==> src/rtl/priority_scan_encoder_if.sv <==
// Valid/ready bus of the priority scan encoder: request vectors in, one index beat out per handshake.
interface priority_scan_encoder_if #(
  parameter int WIDTH = 32
);
  localparam int IDX_W = $clog2(WIDTH);

  logic             valid_i;
  logic             ready_o;
  logic [WIDTH-1:0] data_i;
  logic             valid_o;
  logic             ready_i;
  logic [IDX_W-1:0] index_o;
  logic             last_o;
  logic             zero_o;
  logic [IDX_W:0]   beat_o;

  modport slave (
    input  valid_i, data_i, ready_i,
    output ready_o, valid_o, index_o, last_o, zero_o, beat_o
  );

  modport master (
    output valid_i, data_i, ready_i,
    input  ready_o, valid_o, index_o, last_o, zero_o, beat_o
  );
endinterface

==> src/rtl/priority_scan_encoder.sv <==
// Holds an accepted request vector and emits the index of every set bit, one beat per
// output handshake, lowest-first or highest-first.
module priority_scan_encoder #(
  parameter int WIDTH     = 32,
  parameter bit MSB_FIRST = 1'b0
) (
  input logic                   clk_i,
  input logic                   rst_i,
  priority_scan_encoder_if.slave bus
);
  localparam int IDX_W = $clog2(WIDTH);

  typedef enum logic {IDLE, SCAN} state_t;

  state_t           r_state, w_stateNext;
  logic [WIDTH-1:0] r_pending, w_pendingNext, w_emitMask;
  logic [IDX_W:0]   r_beat, w_beatNext;
  logic [IDX_W-1:0] w_index;
  logic             w_zero, w_single, w_valid, w_last, w_ready, w_accept, w_consume;

  // Later matches overwrite earlier ones, so the loop direction selects the priority.
  always_comb begin
    w_index = '0;
    if (MSB_FIRST) begin
      for (int i = 0; i < WIDTH; i++)
        if (r_pending[i]) w_index = IDX_W'(i);
    end else begin
      for (int i = WIDTH - 1; i >= 0; i--)
        if (r_pending[i]) w_index = IDX_W'(i);
    end
    w_emitMask = '0;
    for (int i = 0; i < WIDTH; i++)
      w_emitMask[i] = (IDX_W'(i) == w_index);
  end

  assign w_zero    = (r_pending == '0);
  assign w_single  = !w_zero && ((r_pending & (r_pending - WIDTH'(1))) == '0);
  assign w_valid   = (r_state == SCAN);
  assign w_last    = w_valid && (w_zero || w_single);
  assign w_ready   = !w_valid || (w_last && bus.ready_i);
  assign w_accept  = bus.valid_i && w_ready;
  assign w_consume = w_valid && bus.ready_i;

  always_comb begin
    w_stateNext   = r_state;
    w_pendingNext = r_pending;
    w_beatNext    = r_beat;
    if (w_accept) begin
      w_stateNext   = SCAN;
      w_pendingNext = bus.data_i;
      w_beatNext    = '0;
    end else if (w_consume) begin
      w_pendingNext = r_pending & ~w_emitMask;
      w_beatNext    = r_beat + (IDX_W + 1)'(1);
      if (w_last) begin
        w_stateNext   = IDLE;
        w_pendingNext = '0;
        w_beatNext    = '0;
      end
    end
  end

  always_ff @(posedge clk_i) begin
    if (rst_i) begin
      r_state   <= IDLE;
      r_pending <= '0;
      r_beat    <= '0;
    end else begin
      r_state   <= w_stateNext;
      r_pending <= w_pendingNext;
      r_beat    <= w_beatNext;
    end
  end

  assign bus.ready_o = w_ready;
  assign bus.valid_o = w_valid;
  assign bus.index_o = w_valid ? w_index : '0;
  assign bus.last_o  = w_last;
  assign bus.zero_o  = w_valid && w_zero;
  assign bus.beat_o  = w_valid ? r_beat : '0;
endmodule

==> src/flat_wrapper.sv <==
// flat-port wrapper written by rule: the top's interface ports become plain ports
module priority_scan_encoder_flat 
#(
  parameter int WIDTH     = 32,
  parameter bit MSB_FIRST = 1'b0
)
  (clk_i, rst_i, bus_valid_i, bus_data_i, bus_ready_i, bus_ready_o, bus_valid_o, bus_index_o, bus_last_o, bus_zero_o, bus_beat_o);
  priority_scan_encoder_if #(.WIDTH(WIDTH)) bus_i ();
  input logic clk_i;
  input logic rst_i;
  input wire logic [$bits(bus_i.valid_i)-1:0] bus_valid_i;
  input wire logic [$bits(bus_i.data_i)-1:0] bus_data_i;
  input wire logic [$bits(bus_i.ready_i)-1:0] bus_ready_i;
  output wire logic [$bits(bus_i.ready_o)-1:0] bus_ready_o;
  output wire logic [$bits(bus_i.valid_o)-1:0] bus_valid_o;
  output wire logic [$bits(bus_i.index_o)-1:0] bus_index_o;
  output wire logic [$bits(bus_i.last_o)-1:0] bus_last_o;
  output wire logic [$bits(bus_i.zero_o)-1:0] bus_zero_o;
  output wire logic [$bits(bus_i.beat_o)-1:0] bus_beat_o;
  assign bus_i.valid_i = bus_valid_i;
  assign bus_i.data_i = bus_data_i;
  assign bus_i.ready_i = bus_ready_i;
  assign bus_ready_o = bus_i.ready_o;
  assign bus_valid_o = bus_i.valid_o;
  assign bus_index_o = bus_i.index_o;
  assign bus_last_o = bus_i.last_o;
  assign bus_zero_o = bus_i.zero_o;
  assign bus_beat_o = bus_i.beat_o;
  priority_scan_encoder #(.WIDTH(WIDTH), .MSB_FIRST(MSB_FIRST)) u_core (.clk_i(clk_i), .rst_i(rst_i), .bus(bus_i));
endmodule
==> config.mk <==
export PLATFORM = asap7
export DESIGN_NAME = priority_scan_encoder_flat
export DESIGN_NICKNAME = d
export VERILOG_FILES = /design/src/rtl/priority_scan_encoder_if.sv /design/src/rtl/priority_scan_encoder.sv /design/src/flat_wrapper.sv
export SDC_FILE = /design/constraint.sdc
export NUM_CORES = 1
export LEC_CHECK = 0
export BUFFER_PORTS_ARGS = -buffer_cell BUFx2_ASAP7_75t_R
export CAP_MARGIN = 30
export CELL_PAD_IN_SITES_DETAIL_PLACEMENT = 1
export CELL_PAD_IN_SITES_GLOBAL_PLACEMENT = 2
export CORE_ASPECT_RATIO = 0.6
export CORE_MARGIN = 1.5
export CORE_UTILIZATION = 37
export CORNER = WC
export DETAILED_ROUTE_END_ITERATION = 10
export PLACE_DENSITY = 0.86
export SETUP_SLACK_MARGIN = 15.0
export SLEW_MARGIN = 20
export SYNTH_ARGS = -nofsm -noshare
export SYNTH_HDL_FRONTEND = slang
export SYNTH_SLANG_ARGS = --single-unit
==> constraint.sdc <==
# times in ps, capacitances in fF
create_clock -name clk_i -period 900 [get_ports clk_i]
set_clock_uncertainty 5 [all_clocks]
set_input_delay 270 -clock clk_i [delete_from_list [all_inputs] [get_ports clk_i]]
set_output_delay 270 -clock clk_i [all_outputs]
set_load 0.5 [all_outputs]
==> results.json, run 1 <==
{
  "fmax_ghz": 1.12,
  "drive_gt1_share_pct": 42.0,
  "slew_headroom_pct": 26.3,
  "synth_top_cell_by_area": "DFFHQNx1",
  "cp.arrival_ps": 622,
  "finalWirelength_um": 1420,
  "detailedRoute.firstPassIterationCount": 4,
  "place.gp.congestion": 0.607,
  "criticalPathCategory": "reg -> out",
  "cap_violations": 0,
  "fin_crit_sh_pct": 99.6,
  "worstMarginPinSlew_ps": 236,
  "grt_use_m3_pct": 13.3,
  "chipWidth_um": 17.7,
  "final_util_pct": 42.8,
  "synthesis.area_um2": 47.8,
  "synth_top_flop_cell": "DFFHQNx1",
  "grt_usage_pct": 8.14,
  "cts_root_buf": "BUFx4",
  "synth_cells": 416,
  "grt_pass1_wl_um": 2160,
  "antenna_cells": 0,
  "wl_m2_um": 632,
  "die_h_um": 11.8,
  "cts_tree": "done",
  "ys_types": 33,
  "grt_max_degree": 36,
  "final_antenna_net_count": 0,
  "clkLatencyLatePin_ps": 84,
  "wl_m3_um": 553,
  "syn_area_per_cell_um2": 0.115,
  "coreArea_um2": 126,
  "fin_cells": 540,
  "final_max_slew_viol_count": 0,
  "synth_nets": 452,
  "setup_viol": 0,
  "clockBufferDepth": 2,
  "die-area_um2": 209,
  "drt_iter0_markers": 112,
  "synth_common_cells": "DFFHQNx1 (39), BUFx2 (38), NAND2x1 (38)",
  "grt_pass1_vias": 3882,
  "htreeDepth": 2,
  "io_pins": 51,
  "dr_wl_m4_um": 210,
  "seq_area_frac_synth_pct": 23.8,
  "cts.sinks": 39,
  "io_buffers": 50,
  "cp-end-kind": "primary output",
  "netlist_top_cells_area": "DFFHQNx1 (24%), NAND2x1 (6.9%), OA211x2 (6.6%)",
  "overflow": 0,
  "dp_hpwl_um": 1070,
  "hold_violations": 0,
  "dp_cells": 516,
  "route.detailed.drc": 0,
  "gr-max-usage-layer": "M2",
  "crit_fanout": 6,
  "fin_crit_ps": 897,
  "nets": 511,
  "syn2layout_area_growth_pct": 13.2,
  "power.density_nw_per_um2": 2580,
  "cp.required_ps": 625,
  "cts_buffers": 5,
  "nFillCells": 874,
  "status": "complete, no violations",
  "synthMostInstantiatedCell": "DFFHQNx1",
  "post_drt_wl_per_cell_um": 2.64,
  "vias": 4306,
  "avgViaCountPerCell": 7.97,
  "fin_ws_ps": 3.37,
  "hold_class": "reg -> reg",
  "critPathLaunchType": "flop",
  "m2_usage_pct": 21.9,
  "async_flop_share_pct": 0,
  "synth_top_area_share_pct": 23.8,
  "ys_seq_elements": 39,
  "vdd_drop_max_uv": 746,
  "start_util_pct": 37.8,
  "cts_hold_buf": 0,
  "rsz0062_at_grt": "true",
  "pre_cts_slack_ps": 46.7,
  "yosys_warnings": 1,
  "num_rows": 32,
  "m4_usage_pct": 3.53,
  "clkTransAtPathRegs_ps": 39,
  "p_leak_nw": 655
}
==> final cells by class <==
type / instances / area, um2 / area share (%)
Inverter: 26 / 1.15 / 2.13
Clock buffer: 8 / 0.860 / 1.59
Tap cell: 64 / 1.87 / 3.45
Timing Repair Buffer: 103 / 7.98 / 14.7
Multi-Input combinational cell: 300 / 30.9 / 57.1
Sequential cell: 39 / 11.4 / 21.0
==> power breakdown <==
group          switching [W]  total (W)  internal, W
clock network      0.0000140  0.0000272    0.0000132
logic              0.0000336  0.0000654    0.0000312
registers         0.00000244  0.0000470    0.0000444
==> cells by family (layout without fill, tap and decap cells) <==
logic type | Yosys count | after routing | share of synthesized area [%]
buffers and inverters | 77 | 137 | 11.8
AO/OA/AOI/OAI | 132 | 132 | 31.9
adder cells (fa/ha/maj) | 1 | 1 | 0.274
flip-flops | 39 | 39 | 23.8
AND/OR/NAND/NOR | 166 | 166 | 31.9
XOR/XNOR | 1 | 1 | 0.335
==> cell usage in the layout (no fill, tap or decap), types with 5 or more instances in the layout <==
master,Yosys,layout
BUFx2,38,99
DFFHQNx1,39,39
NAND2x1,38,38
AND3x1,33,33
OA211x2,27,27
OA21x2,26,26
INVx1,26,25
OR3x1,24,24
AOI21x1,22,22
NOR2x1,20,19
AND2x2,18,18
AO21x1,19,18
OAI21x1,14,14
AND4x1,16,13
AO221x1,8,8
AND4x2,2,5
BUFx4,0,5
==> routing by layer <==
| layer | part of all wire (%) | vias to the layer above |
|---|---|---|
| M7 | 0 | - |
| M6 | 0 | 0 |
| M5 | 1.8 | 0 |
| M4 | 15 | 30 |
| M3 | 39 | 320 |
| M2 | 44 | 2353 |
| M1 | - | 1603 |
==> critical path, cell delays in order, from the launching register on <==
cell      delay [ps]
DFFHQNx1          94
AND4x1            61
AND4x2            71
BUFx12f           37
AOI21x1           14
OR5x1             72
OR4x1             68
OA21x2            44
OA21x2            41
INVx2             12
BUFx3             22
==> stage by stage <==
stage	TNS, ps	hold WS (ps)	power (W)	instance area, um2
finish	0	101	0.000140	54.2
global route	-15.4	107	0.000144	54.2
CTS	0	101	0.000139	54.1
detailed placement	0	99.6	0.000109	51.6
global placement	0	98.8	0.000108	51.6
floorplan	0	95.5	0.000101	47.8
==> what timing repair did <==
item	4_1_cts	5_1_grt
setup buffers	13	1
pin swaps	9	7
endpoints found under the setup margin	2	2
gates resized for setup	12	2
cloned	2	0
==> path summary, 6_finish.rpt <==
check,startpoint,cells after the start,endpoint,slack [ps]
hold / removal,u_core.r_beat[3],2,u_core.r_beat[3],101
setup / recovery,u_core.r_pending[1],10,bus_ready_o,3
hold reg to reg,u_core.r_beat[3],2,u_core.r_beat[3],101
setup reg to reg,u_core.r_pending[1],10,u_core.r_pending[14],185
==> sequential cells by signal (all words and copies together), names as in the netlist <==
| register | cells |
|---|---|
| u_core.bus.valid_o | 1 |
| u_core.r_beat | 6 |
| u_core.r_pending | 32 |
Note: power is estimated with default switching activity, not from simulation.
==> inputs of run 2 (changes only) <==
--- a/config.mk
+++ b/config.mk
@@ -7,11 +7,11 @@
 export LEC_CHECK = 0
 export BUFFER_PORTS_ARGS = -buffer_cell BUFx2_ASAP7_75t_R
 export CAP_MARGIN = 30
-export CELL_PAD_IN_SITES_DETAIL_PLACEMENT = 1
-export CELL_PAD_IN_SITES_GLOBAL_PLACEMENT = 2
+export CELL_PAD_IN_SITES_DETAIL_PLACEMENT = 0
+export CELL_PAD_IN_SITES_GLOBAL_PLACEMENT = 1
 export CORE_ASPECT_RATIO = 0.6
 export CORE_MARGIN = 1.5
-export CORE_UTILIZATION = 37
+export CORE_UTILIZATION = 45
 export CORNER = WC
 export DETAILED_ROUTE_END_ITERATION = 10
 export PLACE_DENSITY = 0.86
==> run 2 against run 1 <==
Clock power down 5%. Via count up 1.6%. Global-route usage up 0.51 points. Fmax up 0.55%. Setup slack better by 4.9 ps. Sequential share of layout area about the same. Wire length down 8.7%. Critical endpoint unchanged.
==> results.json, run 2 (synthesis gave the netlist of run 1 again) <==
{
  "status": "complete, no violations",
  "nets": 509,
  "coreArea_um2": 104,
  "dp_hpwl_um": 970,
  "fmax_ghz": 1.12,
  "io_pins": 51,
  "final_antenna_net_count": 0,
  "detailedRoute.firstPassIterationCount": 4,
  "p_seq_share_pct": 34.2,
  "final_cell_mix": "BUFx2 (90), DFFHQNx1 (39), NAND2x1 (37)",
  "vdd_drop_max_uv": 833,
  "vias": 4377,
  "antenna_cells": 0,
  "p_sw_share_pct": 36.0,
  "grt_max_degree": 35,
  "avgViaCountPerCell": 8.23,
  "cts_root_buf": "BUFx4",
  "die-area_um2": 179,
  "cts.sinks": 39,
  "die_h_um": 11.0,
  "hold_violations": 0,
  "rsz0062_at_grt": "true",
  "critPathLaunchType": "flop",
  "p_switching_w": 0.0000498,
  "criticalPathCategory": "reg -> out",
  "num_rows": 29,
  "fin_crit_ps": 892,
  "setup_viol": 0,
  "syn2layout_area_growth_pct": 13.2,
  "start_util_pct": 46.0,
  "cp.required_ps": 625,
  "clkTransAtPathRegs_ps": 36,
  "cts_hold_buf": 0,
  "holdWs_ps": 101,
  "slew_headroom_pct": 33.5,
  "grt_pass1_vias": 3686,
  "regMostFlops": "u_core.r_pending",
  "final_util_pct": 52.0,
  "fin_crit_sh_pct": 99.1,
  "cp.arrival_ps": 617,
  "chipWidth_um": 16.3,
  "htreeDepth": 2,
  "worstMarginPinSlew_ps": 213,
  "power.density_nw_per_um2": 2560,
  "grt_pass1_wl_um": 1990,
  "internal_power_w": 0.0000878,
  "grt_usage_pct": 8.65,
  "finalWirelength_um": 1300,
  "cp-end-kind": "primary output",
  "cap_violations": 0,
  "combinationalPowerShare_pct": 47.1,
  "pre_cts_slack_ps": 44.6,
  "mostFrequentLayoutCell": "BUFx2",
  "final_max_slew_viol_count": 0,
  "drt_iter0_markers": 157,
  "drive_gt1_share_pct": 42.2,
  "crit_fanout": 6,
  "clockBufferDepth": 2,
  "power.share.clock_pct": 18.7,
  "io_buffers": 50,
  "post_drt_wl_per_cell_um": 2.44,
  "overflow": 0,
  "route.detailed.drc": 0,
  "p_leak_nw": 660,
  "clkLatencyLatePin_ps": 84,
  "place.gp.congestion": 0.606,
  "cts_buffers": 5,
  "largest_reg_flops": 32,
  "hold_class": "reg -> reg",
  "cts_tree": "done",
  "fin_ws_ps": 8.26
}
## run 2: changes by cell type in the layout (fill, tap and decap cells not counted)
cell,previous run,this run
AND3x1,33,32
AND4x1,13,12
NAND2x2,0,1
INVx2,1,0
BUFx4f,1,5
BUFx3,1,4
AND4x2,5,6
INVx1,25,26
AND3x2,0,1
BUFx2,99,90
NAND2x1,38,37
## run 2: what timing repair did
| action | in CTS | in global routing |
|---|---|---|
| cloned | 2 | 0 |
| hold endpoints to repair | 0 | 0 |
| setup endpoints to repair | 2 | 2 |
| setup buffers | 15 | 0 |
| pin swaps | 10 | 3 |
| gates resized for setup | 15 | 0 |
## run 2: area by class of cell
type                       count  area (um2)
multi-input combinational    300        31.0
fill                         570        49.9
tap                           58        1.69
timing repair buffer         101        8.09
sequential                    39        11.4
inverter                      26        1.14
clock buffer                   8       0.816
## run 2: power by group through the flow
stage | registers (W) | logic, W | clock network, W
2_1_floorplan | 0.0000490 | 0.0000517 | 0
3_3_place_gp | 0.0000490 | 0.0000584 | 0
3_5_place_dp | 0.0000490 | 0.0000591 | 0
4_1_cts | 0.0000472 | 0.0000640 | 0.0000257
5_1_grt | 0.0000474 | 0.0000673 | 0.0000273
6_report | 0.0000473 | 0.0000652 | 0.0000258
## run 2: path summary, 6_finish.rpt
kind         slack, ps                   to                 start  cells after the start
max                  8          bus_ready_o  u_core.r_pending[13]                     11
min                101     u_core.r_beat[3]      u_core.r_beat[3]                      2
max reg2reg        182  u_core.r_pending[3]  u_core.r_pending[13]                     10
min reg2reg        101     u_core.r_beat[3]      u_core.r_beat[3]                      2
## run 2: through the flow
step / setup TNS (ps) / instance area (um2) / total power [W] / instances
2_1_floorplan: 0 / 47.8 / 0.000101 / 416
3_3_place_gp: 0 / 50.9 / 0.000107 / 503
3_5_place_dp: 0 / 51.5 / 0.000108 / 507
4_1_cts: 0 / 54.1 / 0.000137 / 532
5_1_grt: -4.75 / 54.1 / 0.000142 / 532
6_report: 0 / 54.1 / 0.000138 / 532
## run 2: per-layer routing
layer	track usage (%)	up-vias	routed length (um)	share of wire (%)
M1	-	1599	-	-
M2	23.2	2296	538	41
M3	12.6	429	484	37
M4	5.56	47	248	19
M5	1.35	6	24	1.8
M6	0	0	2	0.15
M7	0	-	0	0
## run 2: worst max-delay path, cell delays in order (launching register included)
cell and delay, ps:
DFFHQNx1 87, AND4x2 63, AND4x2 71, BUFx12f 36
BUFx3 27, NAND3x1 18, AO22x1 43, OR4x1 67
OA21x2 43, OA21x2 39, INVx1 13, BUFx3 23
==> inputs of run 3 (changes only) <==
--- a/config.mk
+++ b/config.mk
@@ -5,6 +5,7 @@
 export SDC_FILE = /design/constraint.sdc
 export NUM_CORES = 1
 export LEC_CHECK = 0
+export ABC_AREA = 1
 export BUFFER_PORTS_ARGS = -buffer_cell BUFx2_ASAP7_75t_R
 export CAP_MARGIN = 30
 export CELL_PAD_IN_SITES_DETAIL_PLACEMENT = 0
@@ -14,7 +15,7 @@
 export CORE_UTILIZATION = 45
 export CORNER = WC
 export DETAILED_ROUTE_END_ITERATION = 10
-export PLACE_DENSITY = 0.86
+export PLACE_DENSITY = 0.87
 export SETUP_SLACK_MARGIN = 15.0
 export SLEW_MARGIN = 20
 export SYNTH_ARGS = -nofsm -noshare
==> run 3 against run 2 <==
Sequential cell count did not move. Cell area fell by 2.6%. First-iteration DRC count fell by 26%. Die area fell by 5.1%. Hold slack improved by 0.48 ps. Sequential power rose by 1%. Utilization rose by 2.4 points. Total power fell by 5.3%. Register-to-register slack barely moved. Synthesized area fell by 6.6%.
==> results.json, run 3 <==
{
  "synthesis.area_um2": 44.7,
  "antenna_cells": 0,
  "seq_area_frac_synth_pct": 25.5,
  "crit_chain": "NAND2x2 > NOR2x2 > NAND2x2 > NOR2x2 > AND3x4 > NAND2x2 > INVx2 > NAND2x2 > NAND2x1 > AND2x2 > AND3x4 > AO21x1 > BUFx2",
  "p_leak_nw": 611,
  "slowest_delay_ps": 101,
  "synth_common_cells": "AO21x1 (56), NAND2x1 (55), AOI21x1 (51)",
  "rsz0062_at_grt": "false",
  "final_util_pct": 54.5,
  "fin_crit_sh_pct": 96.1,
  "fin_crit_ps": 865,
  "die-area_um2": 170,
  "cap_violations": 0,
  "slew_headroom_pct": 23.7,
  "wl_m2_um": 460,
  "netlist_top_cells_area": "DFFHQNx1 (25%), AOI21x1 (13%), AO21x1 (11%)",
  "yosys_warnings": 1,
  "finalWirelength_um": 1010,
  "cts_buffers": 5,
  "cp_num_buf_inv": 2,
  "place.gp.congestion": 0.570,
  "synth_top_area_share_pct": 25.5,
  "post_drt_wl_per_cell_um": 1.89,
  "synth_nets": 434,
  "start_util_pct": 46.2,
  "clockBufferDepth": 2,
  "crit_fanout": 4,
  "hold_violations": 0,
  "synth_top_flop_cell": "DFFHQNx1",
  "grt_usage_pct": 7.33,
  "cp.required_ps": 625,
  "num_rows": 28,
  "timing.critical_path.from": "u_core.r_pending[2]",
  "grt_pass1_vias": 3357,
  "syn_area_per_cell_um2": 0.112,
  "synth_top_cell_by_area": "DFFHQNx1",
  "grt_pass1_wl_um": 1600,
  "criticalPathCategory": "reg -> out",
  "drt_iter0_markers": 116,
  "vdd_drop_max_uv": 708,
  "io_pins": 51,
  "synth_cells": 398,
  "cts.sinks": 39,
  "hold_class": "reg -> reg",
  "dpl_cell_area_um2": 48.7,
  "finalSetupTns_ps": 0,
  "fin_area_um2": 52.7,
  "final_cell_mix": "BUFx2 (85), AO21x1 (56), NAND2x1 (52)",
  "setup_viol": 0,
  "status": "complete, no violations",
  "final_max_slew_viol_count": 0,
  "rrSetupSlack_ps": 182,
  "final_antenna_net_count": 0,
  "p_total_w": 0.000131,
  "drive_gt1_share_pct": 36.8,
  "coreArea_um2": 96.8,
  "chipWidth_um": 15.9,
  "largest_reg_flops": 32,
  "overflow": 0,
  "power.density_nw_per_um2": 2480,
  "dp_hpwl_um": 750,
  "syn2layout_area_growth_pct": 18.0,
  "die_h_um": 10.7,
  "avgViaCountPerCell": 6.89,
  "vias": 3665,
  "worstMarginPinSlew_ps": 244,
  "fmax_ghz": 1.16,
  "cts_root_buf": "BUFx4",
  "clkLatencyLatePin_ps": 82,
  "critPathLaunchType": "flop",
  "wl_m3_um": 399,
  "dr_wl_m4_um": 115,
  "grt_max_degree": 38,
  "nets": 511,
  "reg2reg_from": "u_core.r_pending[2]",
  "route.detailed.drc": 0,
  "cp.arrival_ps": 590,
  "holdWs_ps": 102,
  "cpLargestDelayFamily": "simple AND/OR/NAND/NOR gates",
  "ys_seq_elements": 39,
  "cts_tree": "done",
  "min_from": "u_core.r_beat[0]",
  "cp_slowest_cell": "DFFHQNx1",
  "htreeDepth": 2,
  "ys_types": 28,
  "async_flop_share_pct": 0,
  "worst_path_most_repeated_cell": "NAND2x2",
  "io_buffers": 50,
  "synthMostInstantiatedCell": "AO21x1",
  "cp-end-kind": "primary output",
  "mostFrequentLayoutCell": "BUFx2",
  "clkTransAtPathRegs_ps": 37,
  "detailedRoute.firstPassIterationCount": 3,
  "regMostFlops": "u_core.r_pending"
}
==> run 3: cell count changes in the layout (fill, tap and decap cells not counted), sizes merged, moves of 12 or more <==
cell	delta
OA211	-24
AND3	-15
OR3	-21
NAND2	+22
INV	+20
AND4	-12
AO21	+37
BUF	-12
AOI21	+29
==> run 3: kinds of logic (layout without fill, tap and decap cells) <==
logic type | after synthesis | after routing | synth area share [%]
compound gates | 149 | 149 | 34.8
simple gates | 143 | 143 | 30.3
buf+inv | 65 | 143 | 8.71
flops | 39 | 39 | 25.5
xor+xnor | 2 | 2 | 0.718
==> run 3: layer usage <==
metal  vias up  share of wire [%]  global-route usage (%)
M5           0                3.0                    1.65
M3         217                 40                    11.7
M7           -                  0                       0
M1        1470                  -                       -
M6           0                  0                       0
M2        1946                 46                    19.8
M4          32                 11                    2.77
==> run 3: stage by stage <==
stage	setup slack, ps	instances
finish	35.2	532
global route	12.5	532
CTS	23.0	518
detailed placement	59.8	492
global placement	70.7	492
floorplan	118	398
==> run 3: worst paths after layout <==
check                        end  cells after the start
min reg2reg     u_core.r_beat[0]                      2
max                   bus_last_o                     13
min             u_core.r_beat[0]                      2
max reg2reg  u_core.r_pending[7]                     17
==> run 3: repair_timing <==
item                       in CTS  in global routing
setup endpoints to repair       2                  2
pin swaps                       2                 12
gates resized for setup         0                 12
gates cloned                    0                  0
hold buffers                    0                  0
setup buffers                  18                 12
==> run 3: tightest hold or removal path, stage by stage, from the launching register on <==
cell	delay [ps]
DFFHQNx1	91
OAI21x1	17
AND3x1	23
==> run 3: area by class of cell <==
| class | count | area [um2] |
|---|---|---|
| Clock buffer | 8 | 0.816 |
| Tap cell | 56 | 1.63 |
| Multi-Input combinational cell | 294 | 30.0 |
| Fill cell | 551 | 44.0 |
| Inverter | 46 | 2.13 |
| Timing Repair Buffer | 89 | 6.79 |
| Sequential cell | 39 | 11.4 |
==> run 3: power by group <==
part           leakage [nW]   total, W  switching (W)  internal (W)
combinational           491  0.0000575      0.0000303     0.0000267
sequential              106  0.0000478     0.00000323     0.0000444
clock                  13.0  0.0000257      0.0000138     0.0000118
